<file path="config.mk">
export PLATFORM = ihp-sg13g2
export DESIGN_NAME = pipe_hazard_unit_flat
export DESIGN_NICKNAME = d
export VERILOG_FILES = /design/src/rtl/pipe_hazard_unit_pkg.sv /design/src/rtl/pipe_hazard_unit_if.sv /design/src/rtl/pipe_hazard_unit_src_match.sv /design/src/rtl/pipe_hazard_unit.sv /design/src/flat_wrapper.sv
export SDC_FILE = /design/constraint.sdc
export NUM_CORES = 1
export LEC_CHECK = 0
export BUFFER_PORTS_ARGS = -buffer_cell sg13g2_buf_2
export CORE_MARGIN = 20
export CORE_UTILIZATION = 45
export CTS_CLUSTER_DIAMETER = 100
export DETAILED_ROUTE_END_ITERATION = 8
export GPL_TIMING_DRIVEN = 0
export MAX_ROUTING_LAYER = Metal4
export PLACE_DENSITY = 0.78
export SLEW_MARGIN = 20
export SYNTH_ARGS = -nofsm -noshare
export SYNTH_HDL_FRONTEND = slang
export SYNTH_SLANG_ARGS = --single-unit
</file>
<file path="constraint.sdc">
create_clock -name clk -period 1.85 [get_ports clk]
set_clock_uncertainty 0.2 [all_clocks]
set_input_delay 0.185 -clock clk [delete_from_list [all_inputs] [get_ports clk]]
set_output_delay 0.185 -clock clk [all_outputs]
set_load 0.01 [all_outputs]
</file>
<file path="src/rtl/pipe_hazard_unit_pkg.sv">
// Shared types for the pipeline hazard/forwarding controller.
//   fwd_sel_t   : EXE operand mux select (register file, WB latch, MEM latch)
//   hz_entry_t  : shadow copy of one in-flight writer {valid, regwrite, memtoreg, dst}
//   BRANCH_*    : stage numbers at which pcsrc may resolve
//   writes_reg(): "this entry will write register r" test shared by all comparators
package pipe_pkg;

  typedef enum logic [1:0] {
    FWD_REG = 2'b00,
    FWD_WB  = 2'b01,
    FWD_MEM = 2'b10
  } fwd_sel_t;

  // Shadow entries carry the destination zero-extended to this width so one
  // struct type serves every REG_W up to REG_W_MAX.
  localparam int REG_W_MAX = 8;

  localparam int BRANCH_EXE = 2;
  localparam int BRANCH_MEM = 3;

  typedef struct packed {
    logic                 valid;
    logic                 regwrite;
    logic                 memtoreg;
    logic [REG_W_MAX-1:0] dst;
  } hz_entry_t;

  // Register 0 is hard-wired, so a write to it never creates a dependency.
  function automatic logic writes_reg(hz_entry_t e, logic [REG_W_MAX-1:0] r);
    return e.valid && e.regwrite && (e.dst != '0) && (e.dst == r);
  endfunction

endpackage

</file>
<file path="src/rtl/pipe_hazard_unit_if.sv">
// Bundle between the pipeline datapath and the hazard unit.
//   master : datapath side, drives the DEC-stage description and pcsrc,
//            receives stall/bubble/flush/forwarding and the perf counters
//   slave  : hazard unit side
interface pipe_hazard_if #(
  parameter int REG_W   = 5,
  parameter int NUM_SRC = 2,
  parameter int CNT_W   = 16
);
  logic                     valid_DEC;
  logic [NUM_SRC*REG_W-1:0] src_DEC;
  logic [NUM_SRC-1:0]       srcuse_DEC;
  logic [REG_W-1:0]         dst_DEC;
  logic                     regwrite_DEC;
  logic                     memtoreg_DEC;
  logic                     pcsrc;
  logic                     stall;
  logic                     bubble_EXE;
  logic                     flush_IFDEC;
  logic [NUM_SRC*2-1:0]     fwd_sel_EXE;
  logic [CNT_W-1:0]         stall_cnt;
  logic [CNT_W-1:0]         flush_cnt;

  modport master (
    output valid_DEC, src_DEC, srcuse_DEC, dst_DEC, regwrite_DEC, memtoreg_DEC, pcsrc,
    input  stall, bubble_EXE, flush_IFDEC, fwd_sel_EXE, stall_cnt, flush_cnt
  );

  modport slave (
    input  valid_DEC, src_DEC, srcuse_DEC, dst_DEC, regwrite_DEC, memtoreg_DEC, pcsrc,
    output stall, bubble_EXE, flush_IFDEC, fwd_sel_EXE, stall_cnt, flush_cnt
  );
endinterface

</file>
<file path="src/rtl/pipe_hazard_unit_src_match.sv">
// Per-operand comparator slice.
//   dec_src/dec_use : operand as seen in DEC, compared against EXE/MEM/WB
//   exe_src/exe_use : same operand slot of the instruction now in EXE,
//                     compared against MEM/WB to pick the forwarding source
//   exe/mem/wb      : shadow writer entries
//   dec_match       : {wb, mem, exe} hit vector for the DEC operand
//   fwd_sel         : forwarding select for the EXE operand (youngest wins)
module hazard_src_match
  import pipe_pkg::*;
#(
  parameter int REG_W = 5
) (
  input  logic [REG_W-1:0] dec_src,
  input  logic             dec_use,
  input  logic [REG_W-1:0] exe_src,
  input  logic             exe_use,
  input  hz_entry_t        exe,
  input  hz_entry_t        mem,
  input  hz_entry_t        wb,
  output logic [2:0]       dec_match,
  output fwd_sel_t         fwd_sel
);

  logic [REG_W_MAX-1:0] dec_ext;
  logic [REG_W_MAX-1:0] exe_ext;

  assign dec_ext = REG_W_MAX'(dec_src);
  assign exe_ext = REG_W_MAX'(exe_src);

  always_comb begin
    dec_match[0] = dec_use & writes_reg(exe, dec_ext);
    dec_match[1] = dec_use & writes_reg(mem, dec_ext);
    dec_match[2] = dec_use & writes_reg(wb,  dec_ext);

    // MEM is checked first: it holds the more recent write of the register.
    fwd_sel = FWD_REG;
    if (exe_use && writes_reg(mem, exe_ext)) begin
      fwd_sel = FWD_MEM;
    end else if (exe_use && writes_reg(wb, exe_ext)) begin
      fwd_sel = FWD_WB;
    end
  end

endmodule

</file>
<file path="src/rtl/pipe_hazard_unit.sv">
// Hazard/forwarding controller for the 5-stage MIPS pipeline.
// Tracks the writers in EXE/MEM/WB in a shadow scoreboard and derives, purely
// combinationally from that state and the DEC description:
//   stall        : hold PC and IF/DEC latch
//   bubble_EXE   : load an empty instruction into DEC/EXE this edge
//   flush_IFDEC  : squash IF/DEC this edge (taken branch)
//   fwd_sel_EXE  : per-operand fwd_sel_t for the EXE operand muxes
//   stall_cnt / flush_cnt : saturating event counters
// Ports: clk, reset (asynchronous, active-low), hz (pipe_hazard_if.slave).
module pipe_hazard_unit
  import pipe_pkg::*;
#(
  parameter int REG_W        = 5,
  parameter int NUM_SRC      = 2,
  parameter int FWD_EN       = 1,
  parameter int BRANCH_STAGE = BRANCH_MEM,
  parameter int CNT_W        = 16
) (
  input  logic         clk,
  input  logic         reset,
  pipe_hazard_if.slave hz
);

  hz_entry_t                exe_reg, exe_next;
  hz_entry_t                mem_reg, mem_next;
  hz_entry_t                wb_reg;
  logic [NUM_SRC*REG_W-1:0] exe_src_reg, exe_src_next;
  logic [NUM_SRC-1:0]       exe_srcuse_reg, exe_srcuse_next;
  logic [CNT_W-1:0]         stall_cnt_reg, stall_cnt_next;
  logic [CNT_W-1:0]         flush_cnt_reg, flush_cnt_next;

  logic [NUM_SRC-1:0]       exe_hit, mem_hit, wb_hit;
  logic [NUM_SRC*2-1:0]     fwd_sel_vec;
  logic                     branch_taken;
  logic                     load_use;
  logic                     raw_any;
  logic                     hazard;
  logic                     stall;
  logic                     bubble;

  genvar gi;
  generate
    for (gi = 0; gi < NUM_SRC; gi++) begin : g_src
      logic [2:0] dec_match;
      fwd_sel_t   sel;

      hazard_src_match #(.REG_W(REG_W)) u_match (
        .dec_src   (hz.src_DEC[gi*REG_W +: REG_W]),
        .dec_use   (hz.srcuse_DEC[gi]),
        .exe_src   (exe_src_reg[gi*REG_W +: REG_W]),
        .exe_use   (exe_srcuse_reg[gi] & exe_reg.valid),
        .exe       (exe_reg),
        .mem       (mem_reg),
        .wb        (wb_reg),
        .dec_match (dec_match),
        .fwd_sel   (sel)
      );

      assign exe_hit[gi] = dec_match[0];
      assign mem_hit[gi] = dec_match[1];
      assign wb_hit[gi]  = dec_match[2];
      // Without forwarding every RAW is resolved by stalling, so the muxes
      // always take the register file.
      assign fwd_sel_vec[gi*2 +: 2] = (FWD_EN != 0) ? sel : FWD_REG;
    end
  endgenerate

  // pcsrc is a live input, so it is gated here to keep flush/bubble quiet
  // while reset is held; everything else is already zero via cleared state.
  assign branch_taken = hz.pcsrc & reset;
  assign load_use     = hz.valid_DEC & exe_reg.memtoreg & (|exe_hit);
  assign raw_any      = hz.valid_DEC & (|(exe_hit | mem_hit | wb_hit));
  assign hazard       = (FWD_EN != 0) ? load_use : raw_any;
  // A taken branch squashes DEC, so its hazard is moot and must not stall.
  assign stall        = hazard & ~branch_taken;
  assign bubble       = hazard | branch_taken;

  assign hz.stall       = stall;
  assign hz.bubble_EXE  = bubble;
  assign hz.flush_IFDEC = branch_taken;
  assign hz.fwd_sel_EXE = fwd_sel_vec;
  assign hz.stall_cnt   = stall_cnt_reg;
  assign hz.flush_cnt   = flush_cnt_reg;

  always_comb begin
    exe_next.valid    = hz.valid_DEC;
    exe_next.regwrite = hz.regwrite_DEC;
    exe_next.memtoreg = hz.memtoreg_DEC;
    exe_next.dst      = REG_W_MAX'(hz.dst_DEC);
    exe_src_next      = hz.src_DEC;
    exe_srcuse_next   = hz.srcuse_DEC;
    if (bubble) begin
      exe_next        = '0;
      exe_src_next    = '0;
      exe_srcuse_next = '0;
    end

    // Branch resolving in MEM: the instruction behind it (now in EXE) is on
    // the wrong path and must not reach MEM.
    mem_next = exe_reg;
    if (branch_taken && (BRANCH_STAGE == BRANCH_MEM)) begin
      mem_next = '0;
    end

    stall_cnt_next = stall_cnt_reg;
    if (stall && (stall_cnt_reg != '1)) begin
      stall_cnt_next = stall_cnt_reg + CNT_W'(1);
    end

    flush_cnt_next = flush_cnt_reg;
    if (branch_taken && (flush_cnt_reg != '1)) begin
      flush_cnt_next = flush_cnt_reg + CNT_W'(1);
    end
  end

  always_ff @(posedge clk or negedge reset) begin
    if (!reset) begin
      exe_reg        <= '0;
      mem_reg        <= '0;
      wb_reg         <= '0;
      exe_src_reg    <= '0;
      exe_srcuse_reg <= '0;
      stall_cnt_reg  <= '0;
      flush_cnt_reg  <= '0;
    end else begin
      exe_reg        <= exe_next;
      mem_reg        <= mem_next;
      wb_reg         <= mem_reg;
      exe_src_reg    <= exe_src_next;
      exe_srcuse_reg <= exe_srcuse_next;
      stall_cnt_reg  <= stall_cnt_next;
      flush_cnt_reg  <= flush_cnt_next;
    end
  end

endmodule

</file>
<file path="src/flat_wrapper.sv">
// flat-port wrapper written by rule: the top's interface ports become plain ports
module pipe_hazard_unit_flat import pipe_pkg::*;
#(
  parameter int REG_W        = 5,
  parameter int NUM_SRC      = 2,
  parameter int FWD_EN       = 1,
  parameter int BRANCH_STAGE = BRANCH_MEM,
  parameter int CNT_W        = 16
)
  (clk, reset, hz_valid_DEC, hz_src_DEC, hz_srcuse_DEC, hz_dst_DEC, hz_regwrite_DEC, hz_memtoreg_DEC, hz_pcsrc, hz_stall, hz_bubble_EXE, hz_flush_IFDEC, hz_fwd_sel_EXE, hz_stall_cnt, hz_flush_cnt);
  pipe_hazard_if #(.REG_W(REG_W), .NUM_SRC(NUM_SRC), .CNT_W(CNT_W)) hz_i ();
  input  logic clk;
  input  logic reset;
  input wire logic [$bits(hz_i.valid_DEC)-1:0] hz_valid_DEC;
  input wire logic [$bits(hz_i.src_DEC)-1:0] hz_src_DEC;
  input wire logic [$bits(hz_i.srcuse_DEC)-1:0] hz_srcuse_DEC;
  input wire logic [$bits(hz_i.dst_DEC)-1:0] hz_dst_DEC;
  input wire logic [$bits(hz_i.regwrite_DEC)-1:0] hz_regwrite_DEC;
  input wire logic [$bits(hz_i.memtoreg_DEC)-1:0] hz_memtoreg_DEC;
  input wire logic [$bits(hz_i.pcsrc)-1:0] hz_pcsrc;
  output wire logic [$bits(hz_i.stall)-1:0] hz_stall;
  output wire logic [$bits(hz_i.bubble_EXE)-1:0] hz_bubble_EXE;
  output wire logic [$bits(hz_i.flush_IFDEC)-1:0] hz_flush_IFDEC;
  output wire logic [$bits(hz_i.fwd_sel_EXE)-1:0] hz_fwd_sel_EXE;
  output wire logic [$bits(hz_i.stall_cnt)-1:0] hz_stall_cnt;
  output wire logic [$bits(hz_i.flush_cnt)-1:0] hz_flush_cnt;
  assign hz_i.valid_DEC = hz_valid_DEC;
  assign hz_i.src_DEC = hz_src_DEC;
  assign hz_i.srcuse_DEC = hz_srcuse_DEC;
  assign hz_i.dst_DEC = hz_dst_DEC;
  assign hz_i.regwrite_DEC = hz_regwrite_DEC;
  assign hz_i.memtoreg_DEC = hz_memtoreg_DEC;
  assign hz_i.pcsrc = hz_pcsrc;
  assign hz_stall = hz_i.stall;
  assign hz_bubble_EXE = hz_i.bubble_EXE;
  assign hz_flush_IFDEC = hz_i.flush_IFDEC;
  assign hz_fwd_sel_EXE = hz_i.fwd_sel_EXE;
  assign hz_stall_cnt = hz_i.stall_cnt;
  assign hz_flush_cnt = hz_i.flush_cnt;
  pipe_hazard_unit #(.REG_W(REG_W), .NUM_SRC(NUM_SRC), .FWD_EN(FWD_EN), .BRANCH_STAGE(BRANCH_STAGE), .CNT_W(CNT_W)) u_core (.clk(clk), .reset(reset), .hz(hz_i));
endmodule
</file>
# [Yosys cells after proc, flatten, opt, wreduce, memory -nomap -nowiden]
# Index checks and enable logic that the tools add are counted.
[word_totals] reg_bits=75 output_inout_bits=39
[op_classes] addsub=2 n_eq_ne=8 mux=8 n_bitwise=10 n_reduce_logical=22
[ops] op="8-bit by 5-bit equality test with 1-bit output" n=6
[ops] op="16-bit by 1-bit adder with 16-bit output, second input constant" n=2
[ops] op="16-bit inequality test, second input constant" n=2
[ops] op="8-bit nonzero test" n=3
[ops] op="11-bit two-way mux" n=2
[ops] op="1-bit logical AND" n=18
[ops] op="10-bit two-way mux" n=1
[ops] op="1-bit AND" n=8
[ops] op="2-bit two-way mux" n=3
[ops] op="1-bit two-way mux" n=2
[ops] op="2-bit OR reduction" n=1
[ops] op="1-bit NOT" n=1
[ops] op="1-bit bitwise OR" n=1

# [Logic depth before layout (Yosys ltp)]
# Gate-level depths: netlist (run 1).
[logic_depth] ltp_word=8 depth_mapped=7

# [Modules after synthesis]
# A second synthesis (run 1) with hierarchy kept.
[unflattened] cells_unflattened=343 area_unflattened_um2=6332.2
[by_module_without_submodules] mod="pipe_hazard_unit" n_inst=1 cells_per_inst=232 area_each_um2=4980.5
[by_module_without_submodules] mod="hazard_src_match (u_core.g_src[1].u_match)" n_inst=1 cells_per_inst=57 area_each_um2=682.2
[by_module_without_submodules] mod="hazard_src_match (u_core.g_src[0].u_match)" n_inst=1 cells_per_inst=54 area_each_um2=669.5

# [Worst setup path after synthesis (run 1)]
# No wires, ideal clock.
[synth_path] path_type="register to output" start="register u_core.exe_reg[2] (netlist bit)" end="output hz_bubble_EXE" arrival_time_ns=0.986 required_time_ns=1.465 slack_ns=0.479 stages_incl_launch_ff=7 path_buffers=2 cell_sequence="dfrbpq_1 -> xor2_1 -> nor4_2 -> a22oi_1 -> buf_4 -> o21ai_1 -> buf_8"
[synth_via] elab_chain_len=7 word_cells_on_any_way=11
[synth_rtl] element="from (decl)" line="pipe_hazard_unit.sv:24" rtl="hz_entry_t exe_reg, exe_next;"
[synth_rtl] element="from (signal assigned)" line="pipe_hazard_unit.sv:126" rtl="exe_reg <= exe_next;"
[synth_rtl] element="8-bit nonzero test" line="pipe_hazard_unit_pkg.sv:30" rtl="return e.valid && e.regwrite && (e.dst != '0) && (e.dst == r);"
[synth_rtl] element="1-bit logical AND (2 in a row)" line="pipe_hazard_unit_pkg.sv:30"
[synth_rtl] element="1-bit AND" line="pipe_hazard_unit_src_match.sv:31" rtl="dec_match[0] = dec_use & writes_reg(exe, dec_ext);"
[synth_rtl] element="2-bit OR reduction (*)" line="pipe_hazard_unit.sv:71" rtl="assign load_use = hz.valid_DEC & exe_reg.memtoreg & (|exe_hit);"
[synth_rtl] element="1-bit AND (*)" line="pipe_hazard_unit.sv:71"
[synth_rtl] element="1-bit bitwise OR (*)" line="pipe_hazard_unit.sv:76" rtl="assign bubble = hazard | branch_taken;"
[synth_rtl] element="to (decl)" line="flat_wrapper.sv:22" rtl="output wire logic [$bits(hz_i.bubble_EXE)-1:0] hz_bubble_EXE;"
# Every way passes the cells marked *; elsewhere a longest branch is shown, timed or not.

# [Worst setup path in the final report (run 1)]
[layout_path] start="register u_core.exe_reg[1] (netlist bit)" end="output hz_bubble_EXE"
# The elaborated chain is that of the path after synthesis.

==> results.yml, run 1 <==
status:
  outcome: "complete, but fails checks"
  violations: "fanout limit"
cells_and_area:
  seq_area_sq_um: 3240
  area_growth_pct: 29.5
  drive_above_1_share_pct: 28.4
  num-fill-cells: 637
  multi_input_area_sq_um: 2280
  diodes: 0
  fin_nets: 451
synthesis:
  yosys_warnings: 1
  synth_comb_area_leader: "simple AND/OR/NAND/NOR gates"
  syn_area_per_cell_sq_um: 19.6
  syn-num-nets: 318
  yosysSeqAreaShare_pct: 55.8
  netlist_instances: 295
  synthSimpleGateAreaFrac_pct: 23.5
  synthMuxAreaShare_pct: 0.626
  ys_ff_latch: 66
  ys.flop_type: "dfrbpq_1"
  synth_cell_types: 30
  synth_area_sq_um: 5790
  synth_xor_area_share_pct: 13.3
  synth_compound_area_share_pct: 1.75
sta:
  setup_viol: 0
  rsz0062_at_grt: "true"
  max_freq_mhz: 547
  drv_fanout: 1
  min_period_over_period_pct: 98.9
  hold_violations: 0
  min_period_ns: 1.83
  drv_slew: 0
  slew_headroom_pct: 89.6
  fin_hold_ws_ns: 0.00305
  worst_slew_pin_slew_ns: 0.262
worst_setup_path:
  cp_max_fo: 4
  critPathKind: "reg2out"
  startpoint_type: "register"
  arrival_ns: 1.44
  required_ns: 1.46
  crit_path_end_kind: "primary output"
clocking:
  cts_tree: "built"
  root_buffer: "buf_4"
  clockBufferDepth: 2
  clkTransAtPathRegs_ns: 0.03
  clk_latency_ns: 0.33
  htree_levels: 4
  cts.sinks: 66
  numCtsBuffers: 17
route:
  drcViolationCount: 0
  routedWlPerCell_um: 25.9
  via_per_inst: 5.78
  ant_nets: 0
  drtIter0Drc: 157
  drtPass1Iterations: 4
  routed_wl_um: 11400
  num_vias: 2544
die:
  die_h_um: 153
  floorplan.initialDensity_pct: 46.7
  die_area_sq_um: 23600
  core_sq_um: 12400
  fp.dieW_um: 153
  io_pins: 62
  num_rows: 29
  nWellTaps: 0
min_path:
  hold_class: "reg2reg"
global_route:
  grt.total_usage_pct: 9.24
  grt_pass1_vias: 2626
  grt_max_degree: 17
  grt-ovfl-total: 0
  grt_pass1_wl_um: 17300
  antenna_found_initial: 0
placed_design:
  io_buffers: 61
  place_hpwl_um: 8090
  gp_congestion: 0.643
power:
  vdd_ir_drop_max_mv: 6.37
  power.leakage_uw: 0.359
  cellPowerDensity_nw_per_um2: 470
  power_uw: 3530
run:
  maxCapViolations: 0
-- per-layer routing --
layer / GRT usage [%] / wire length, um
Metal5: - / 0
Metal4: 0.369 / 647
Metal3: 9.35 / 4570
Metal2: 18.0 / 6180
-- critical path, cell delays in order, from the launching register on --
cell	delay, ns
dfrbpq_2	0.21
xor2_1	0.12
nor4_2	0.16
a22oi_1	0.11
buf_4	0.11
o21ai_1	0.15
buf_8	0.12
buf_16	0.07
buf_16	0.06
-- synthesized netlist by cell type (2+ instances only) --
cell type / number / area, sq um
nor2_1: 12 / 87.1
buf_1: 3 / 21.8
buf_8: 3 / 70.8
a22oi_1: 2 / 21.7
and3_1: 3 / 38.1
nand4_1: 13 / 142
xor2_1: 32 / 464
xnor2_1: 21 / 305
inv_1: 27 / 147
nor3_1: 7 / 63.5
buf_4: 3 / 43.5
and2_1: 13 / 118
a21oi_1: 3 / 27.2
nand2_1: 14 / 102
mux2_1: 2 / 36.3
o21ai_1: 3 / 27.2
nor4_2: 9 / 196
nor4_1: 11 / 120
nor2_2: 19 / 207
nor2b_1: 3 / 27.2
or3_1: 2 / 25.4
nand3_1: 9 / 81.6
dfrbpq_1: 66 / 3230
a21o_1: 2 / 25.4
nand2b_1: 3 / 27.2
and4_1: 6 / 87.1
-- path summary, 6_finish.rpt --
path	from	end	slack, ns	depth (start not counted)
min in group asynchronous	reset	u_core.hz.flush_cnt[14]$_DFFE_PN0P_	0.02	2
worst min-delay path	u_core.mem_reg[10]$_DFF_PN0_	u_core.wb_reg[10]$_DFF_PN0_	0.003	0
worst max register to register	u_core.hz.stall_cnt[8]$_DFFE_PN0P_	u_core.hz.stall_cnt[4]$_DFFE_PN0P_	0.11	7
max in group asynchronous	reset	u_core.hz.stall_cnt[2]$_DFFE_PN0P_	1.05	3
worst min register to register	u_core.mem_reg[10]$_DFF_PN0_	u_core.wb_reg[10]$_DFF_PN0_	0.003	0
worst max-delay path	u_core.exe_reg[1]$_DFF_PN0_	hz_bubble_EXE	0.02	8
-- placed cells by master (no fill, tap or decap), drive strengths merged, types with 13 or more instances in the layout --
| master | n |
|---|---|
| buf | 120 |
| nor4 | 20 |
| nor2 | 31 |
| nand2 | 14 |
| dlygate4sd3 | 21 |
| dfrbpq | 66 |
| nand4 | 13 |
| xnor2 | 21 |
| xor2 | 32 |
| and2 | 13 |
| inv | 41 |
-- repair_timing --
action,4_1_cts,5_1_grt
pin swaps,4,7
resized for setup,12,6
setup buffers,9,9
endpoints found under the hold margin,22,0
endpoints found under the setup margin,2,12
hold buffers,21,0
-- final cells by class --
type,instances,area share (%)
Multi-Input combinational cell,192,30.4
Inverter,27,1.96
Sequential cell,66,43.2
Clock buffer,17,5.22
Buffer,10,1.93
Clock inverter,14,1.02
Timing Repair Buffer,114,16.3
-- kinds of logic (layout without fill, tap and decap cells) --
| logic type | count (synthesis) | in the layout |
|---|---|---|
| XOR/XNOR | 53 | 53 |
| AND/OR/NAND/NOR | 127 | 127 |
| multiplexers | 2 | 2 |
| flip-flops | 66 | 66 |
| buffers and inverters | 37 | 182 |
| AO/OA/AOI/OAI | 10 | 10 |
-- power breakdown --
group	switching [uW]	internal, uW
logic	145	165
clock network	409	673
registers	77.7	2060
-- metrics by stage --
| step | area (sq um) | worst slack (ns) | utilization (%) | TNS [ns] | instances |
|---|---|---|---|---|---|
| 3_3_place_gp | 6350 | -0.284 | 51.1 | -7.81 | 356 |
| 6_report | 7500 | 0.0206 | 60.4 | 0 | 440 |
| 2_1_floorplan | 5790 | 0.479 | - | 0 | 295 |
| 5_1_grt | 7500 | -0.0889 | 60.4 | -0.158 | 440 |
| 3_5_place_dp | 6460 | -0.258 | 52.0 | -3.22 | 372 |
| 4_1_cts | 7370 | 0.00326 | 59.4 | 0 | 433 |
(Power assumes the default switching activity.)
==> run 2: changes to the inputs <==
Settings changed: BUFFER_PORTS_ARGS -buffer_cell sg13g2_buf_2 to unset, CTS_BUF_LIST set to sg13g2_buf_16, DONT_BUFFER_PORTS set to 1, PLACE_DENSITY 0.78 to 0.72.
==> run 2 against run 1 <==
The flow still finishes with violations (fanout limit). Setup slack improved by 0.057 ns. Routed wire length fell by 11%. Via count fell by 14%. Final cell count fell by 19%. Core utilization fell by 2.8 points. Final area fell by 4.6%. Clock power rose by 73%. Global-route usage fell by 0.81 points. Maximum frequency rose by 3.2%. Largest cell class unchanged. Largest power group unchanged.
==> results.yml, run 2 (synthesis results as in run 1) <==
die:
  die_area_sq_um: 23600
  fp.dieW_um: 153
  core_sq_um: 12400
  num_rows: 29
  nWellTaps: 0
  io_pins: 62
  die_h_um: 153
  floorplan.initialDensity_pct: 46.7
placed_design:
  io_buffers: 0
  place_inst: 301
  gp_congestion: 0.623
  place_hpwl_um: 6930
  postPlaceCellArea_sq_um: 5840
cells_and_area:
  area_growth_pct: 23.6
  multi_input_area_sq_um: 2290
  drive_above_1_share_pct: 16.8
  seq_area_sq_um: 3230
  fin_cells: 358
  num-fill-cells: 617
  final_cell_mix: "dfrbpq_1, inv_1, xor2_1"
  diodes: 0
  fin_nets: 369
  final_area_sq_um: 7160
  final_common_cell: "dfrbpq_1"
sta:
  min_period_over_period_pct: 95.8
  setup_viol: 0
  rsz0062_at_grt: "false"
  hold_violations: 0
  slew_headroom_pct: 68.5
  max_freq_mhz: 564
  worst_slew_pin_slew_ns: 0.790
  drv_slew: 0
  min_period_ns: 1.77
  drv_fanout: 3
  finalSetupTns_ns: 0
worst_setup_path:
  startpoint_type: "register"
  r2r_setup_slack_ns: 0.08
  required_ns: 1.73
  crit_path_end_kind: "register"
  arrival_ns: 1.65
  slowest_delay_ns: 0.26
  critPathKind: "reg2reg"
  cp_slowest_cell: "dfrbpq_1"
  cp_max_fo: 8
  path_cells: "and4_1 > nand4_1 > nor3_2 > buf_8 > buf_1 > nor4_1 > xor2_1"
global_route:
  grt-ovfl-total: 0
  grt_pass1_vias: 2248
  grt.total_usage_pct: 8.42
  antenna_found_initial: 0
  grt_pass1_wl_um: 15700
  grt_max_degree: 69
run:
  maxCapViolations: 0
route:
  drcViolationCount: 0
  num_vias: 2185
  ant_nets: 0
  routed_wl_um: 10100
  routedWlPerCell_um: 28.3
  drtPass1Iterations: 4
  via_per_inst: 6.10
  drtIter0Drc: 133
clocking:
  cts_tree: "built"
  clkTransAtPathRegs_ns: 0.02
  clockBufferDepth: 2
  numCtsBuffers: 17
  root_buffer: "buf_16"
  htree_levels: 4
  cts.sinks: 66
  clk_latency_ns: 0.21
power:
  p_seq_share_pct: 50.9
  vdd_ir_drop_max_mv: 4.60
  p_int_uw: 3520
  p_clk_share_pct: 44.1
  combPwrFrac_pct: 4.9
  p_switching_uw: 724
  power.leakage_uw: 0.388
  switching_share_pct: 17.0
  cellPowerDensity_nw_per_um2: 593
min_path:
  hold_class: "reg2reg"
status:
  violations: "fanout limit"
  outcome: "complete, but fails checks"
==> run 2: metal layers <==
| metal | global-route usage [%] | routed length, um | vias to the layer above | share of wire, % |
|---|---|---|---|---|
| Metal4 | 0.0971 | 176 | 0 | 1.7 |
| Metal2 | 16.5 | 5790 | 989 | 57 |
| Metal5 | - | 0 | - | 0 |
| Metal1 | - | - | 1154 | - |
| Metal3 | 8.58 | 4150 | 42 | 41 |
==> run 2: stage by stage <==
stage	total power, uW	worst slack, ns	hold slack [ns]	utilization [%]
2_1_floorplan	2280	0.479	-0.00689	-
3_3_place_gp	2320	0.328	-0.00324	46.7
3_5_place_dp	2330	0.0644	-0.00413	47.0
4_1_cts	4240	0.0462	-0.100	56.8
5_1_grt	4360	0.00513	0.00537	57.6
6_report	4250	0.0775	0.0106	57.6
==> run 2: path summary, 6_finish.rpt <==
kind | start | to | cells past startpoint
max | u_core.hz.stall_cnt[2]$_DFFE_PN0P_ | u_core.hz.stall_cnt[2]$_DFFE_PN0P_ | 7
min | u_core.mem_reg[9]$_DFF_PN0_ | u_core.wb_reg[9]$_DFF_PN0_ | 0
max reg2reg | u_core.hz.stall_cnt[2]$_DFFE_PN0P_ | u_core.hz.stall_cnt[2]$_DFFE_PN0P_ | 7
min reg2reg | u_core.mem_reg[9]$_DFF_PN0_ | u_core.wb_reg[9]$_DFF_PN0_ | 0
max in group asynchronous | reset | u_core.hz.stall_cnt[8]$_DFFE_PN0P_ | 1
min in group asynchronous | reset | u_core.exe_src_reg[0]$_DFF_PN0_ | 2
==> run 2: worst max-delay path: cells and delay by family, from the launching register on <==
family	cells	cell delay (ns)
DFF	1	0.26
and+or+nand+nor	4	0.72
buffers and inverters	2	0.35
xor gates and xnor gates	1	0.11
==> run 2: power by group through the flow <==
stage / sequential [uW] / combinational, uW / clock, uW
final: 2160 / 209 / 1870
after global routing: 2180 / 229 / 1950
after CTS: 2170 / 181 / 1890
after detailed placement: 2180 / 150 / 0
after global placement: 2180 / 143 / 0
after floorplan: 2150 / 128 / 0
==> run 2: what timing repair did <==
| item | CTS | global route |
|---|---|---|
| gates resized for setup | 2 | 5 |
| endpoints found under the hold margin | 89 | 28 |
| pin swaps | 1 | 2 |
| setup endpoints to repair | 2 | 3 |
| gates cloned | 0 | 0 |
| setup buffers | 1 | 0 |
| hold buffers | 22 | 3 |
==> run 2: final cells by class <==
| cell class | instances | share of cell area, % |
|---|---|---|
| flip-flops and latches | 66 | 45.2 |
| inverters | 27 | 2.08 |
| clock inverters | 14 | 1.06 |
| plain buffers | 10 | 2.03 |
| clock buffers | 17 | 10.8 |
| repair buffers | 32 | 6.95 |
| multi-input cells | 192 | 31.9 |
==> run 3: changes to the inputs <==
Clock period 1.85 ns to 1.9 ns, I/O delays scaled along.
==> run 3 against run 2 <==
The run still ends with fanout limit unresolved. Setup slack improved by 0.029 ns. Critical path depth did not move. Final cell count fell by 0.28%. Critical path type unchanged. Critical endpoint unchanged.
==> results.yml, run 3 (synthesis results as in run 1) <==
die:
  die_area_sq_um: 23600
  num_rows: 29
  fp.dieW_um: 153
  floorplan.initialDensity_pct: 46.7
  die_h_um: 153
  core_sq_um: 12400
  nWellTaps: 0
  io_pins: 62
sta:
  drv_fanout: 3
  finalWorstSetupSlack_ns: 0.106
  min_period_ns: 1.79
  drv_slew: 0
  hold_violations: 0
  max_freq_mhz: 557
  finalSetupTns_ns: 0
  slew_headroom_pct: 79.2
  worst_slew_pin_slew_ns: 0.522
  rsz0062_at_grt: "false"
  min_period_over_period_pct: 94.4
  setup_viol: 0
route:
  wl_metal3_um: 4150
  routedWlPerCell_um: 28.5
  drtIter0Drc: 99
  wl_metal2_um: 5780
  num_vias: 2182
  ant_nets: 0
  via_per_inst: 6.11
  drcViolationCount: 0
  routed_wl_um: 10200
  drtPass1Iterations: 4
  metal4_length_um: 251
global_route:
  grt.total_usage_pct: 8.42
  grt-ovfl-total: 0
  grt_pass1_vias: 2248
  antenna_found_initial: 0
  grt_pass1_wl_um: 15700
  grt_max_degree: 69
clocking:
  clkTransAtPathRegs_ns: 0.02
  numCtsBuffers: 17
  clockBufferDepth: 2
  cts.sinks: 66
  clk_latency_ns: 0.21
  cts_tree: "built"
  root_buffer: "buf_16"
  htree_levels: 4
worst_setup_path:
  critPathKind: "reg2reg"
  r2r_setup_slack_ns: 0.11
  crit_start: "u_core.hz.stall_cnt[2]$_DFFE_PN0P_"
  path_cells: "and4_1 > nand4_1 > nor3_2 > buf_8 > buf_1 > nor4_1 > xor2_1"
  required_ns: 1.78
  r2r-start: "u_core.hz.stall_cnt[2]$_DFFE_PN0P_"
  cp_max_fo: 8
  crit_path_end_kind: "register"
  arrival_ns: 1.67
  slowest_delay_ns: 0.26
  startpoint_type: "register"
  cp_slowest_cell: "dfrbpq_1"
cells_and_area:
  utilization_pct: 57.3
  fin_nets: 368
  num-fill-cells: 622
  fin_cells: 357
  drive_above_1_share_pct: 15.7
  diodes: 0
  final_cell_mix: "dfrbpq_1, inv_1, xor2_1"
  final_common_cell: "dfrbpq_1"
  area_growth_pct: 22.8
placed_design:
  place_inst: 301
  place_hpwl_um: 6930
  dp_slack_ns: 0.114
  gp_congestion: 0.623
  io_buffers: 0
min_path:
  hold_class: "in2reg"
  hold_path_startpoint: "reset"
status:
  violations: "fanout limit"
  outcome: "complete, but fails checks"
power:
  cellPowerDensity_nw_per_um2: 580
  vdd_ir_drop_max_mv: 4.48
  power.leakage_uw: 0.389
run:
  maxCapViolations: 0
## run 3: cell count changes in the layout (fill, tap and decap cells not counted), sizes merged
cell,change
dlygate4sd3,-1
## run 3: area by class of cell
cell class,count,area [sq um],area share [%]
multi-input cells,192,2270,31.9
inverters,27,147,2.07
flip-flops and latches,66,3230,45.4
plain buffers,10,145,2.04
clock inverters,14,76.2,1.07
repair buffers,31,475,6.68
clock buffers,17,771,10.8
## run 3: power breakdown
group,total (uW),internal (uW),switching [uW]
Sequential,2110,2010,97.8
Clock,1820,1310,514
Combinational,199,109,90.8
## run 3: timing repair
item / CTS / global route
endpoints found under the setup margin: 1 / 1
setup buffers: 1 / 0
hold buffers: 22 / 2
gates resized for setup: 1 / 1
pin swaps: 1 / 0
endpoints found under the hold margin: 89 / 18
## run 3: final timing paths
check / to / cells past startpoint
hold reg to reg: u_core.wb_reg[9]$_DFF_PN0_ / 0
setup / recovery: u_core.hz.stall_cnt[2]$_DFFE_PN0P_ / 7
setup reg to reg: u_core.hz.stall_cnt[2]$_DFFE_PN0P_ / 7
hold / removal: u_core.hz.flush_cnt[4]$_DFFE_PN0P_ / 4
min in group asynchronous: u_core.hz.stall_cnt[4]$_DFFE_PN0P_ / 1
max in group asynchronous: u_core.exe_reg[8]$_DFF_PN0_ / 1
## run 3: per-stage QoR
step | hold WS (ns) | total power, uW | instance area, sq um
global route | 0.0145 | 4240 | 7120
floorplan | -0.00689 | 2220 | 5790
finish | 0.00420 | 4130 | 7120
detailed placement | -0.00413 | 2270 | 5840
global placement | -0.00324 | 2260 | 5790
CTS | -0.0955 | 4130 | 7050
## run 3: critical path: cells and delay by family (launching register included)
kind / cells / cell delay, ns
and+or+nand+nor: 4 / 0.74
buffers and inverters: 2 / 0.35
DFF: 1 / 0.26
xor gates and xnor gates: 1 / 0.11
## run 3: layer usage
metal	global-route usage [%]	share of wire, %
Metal5	-	0
Metal4	0.0971	2.5
Metal3	8.58	41
Metal2	16.5	57
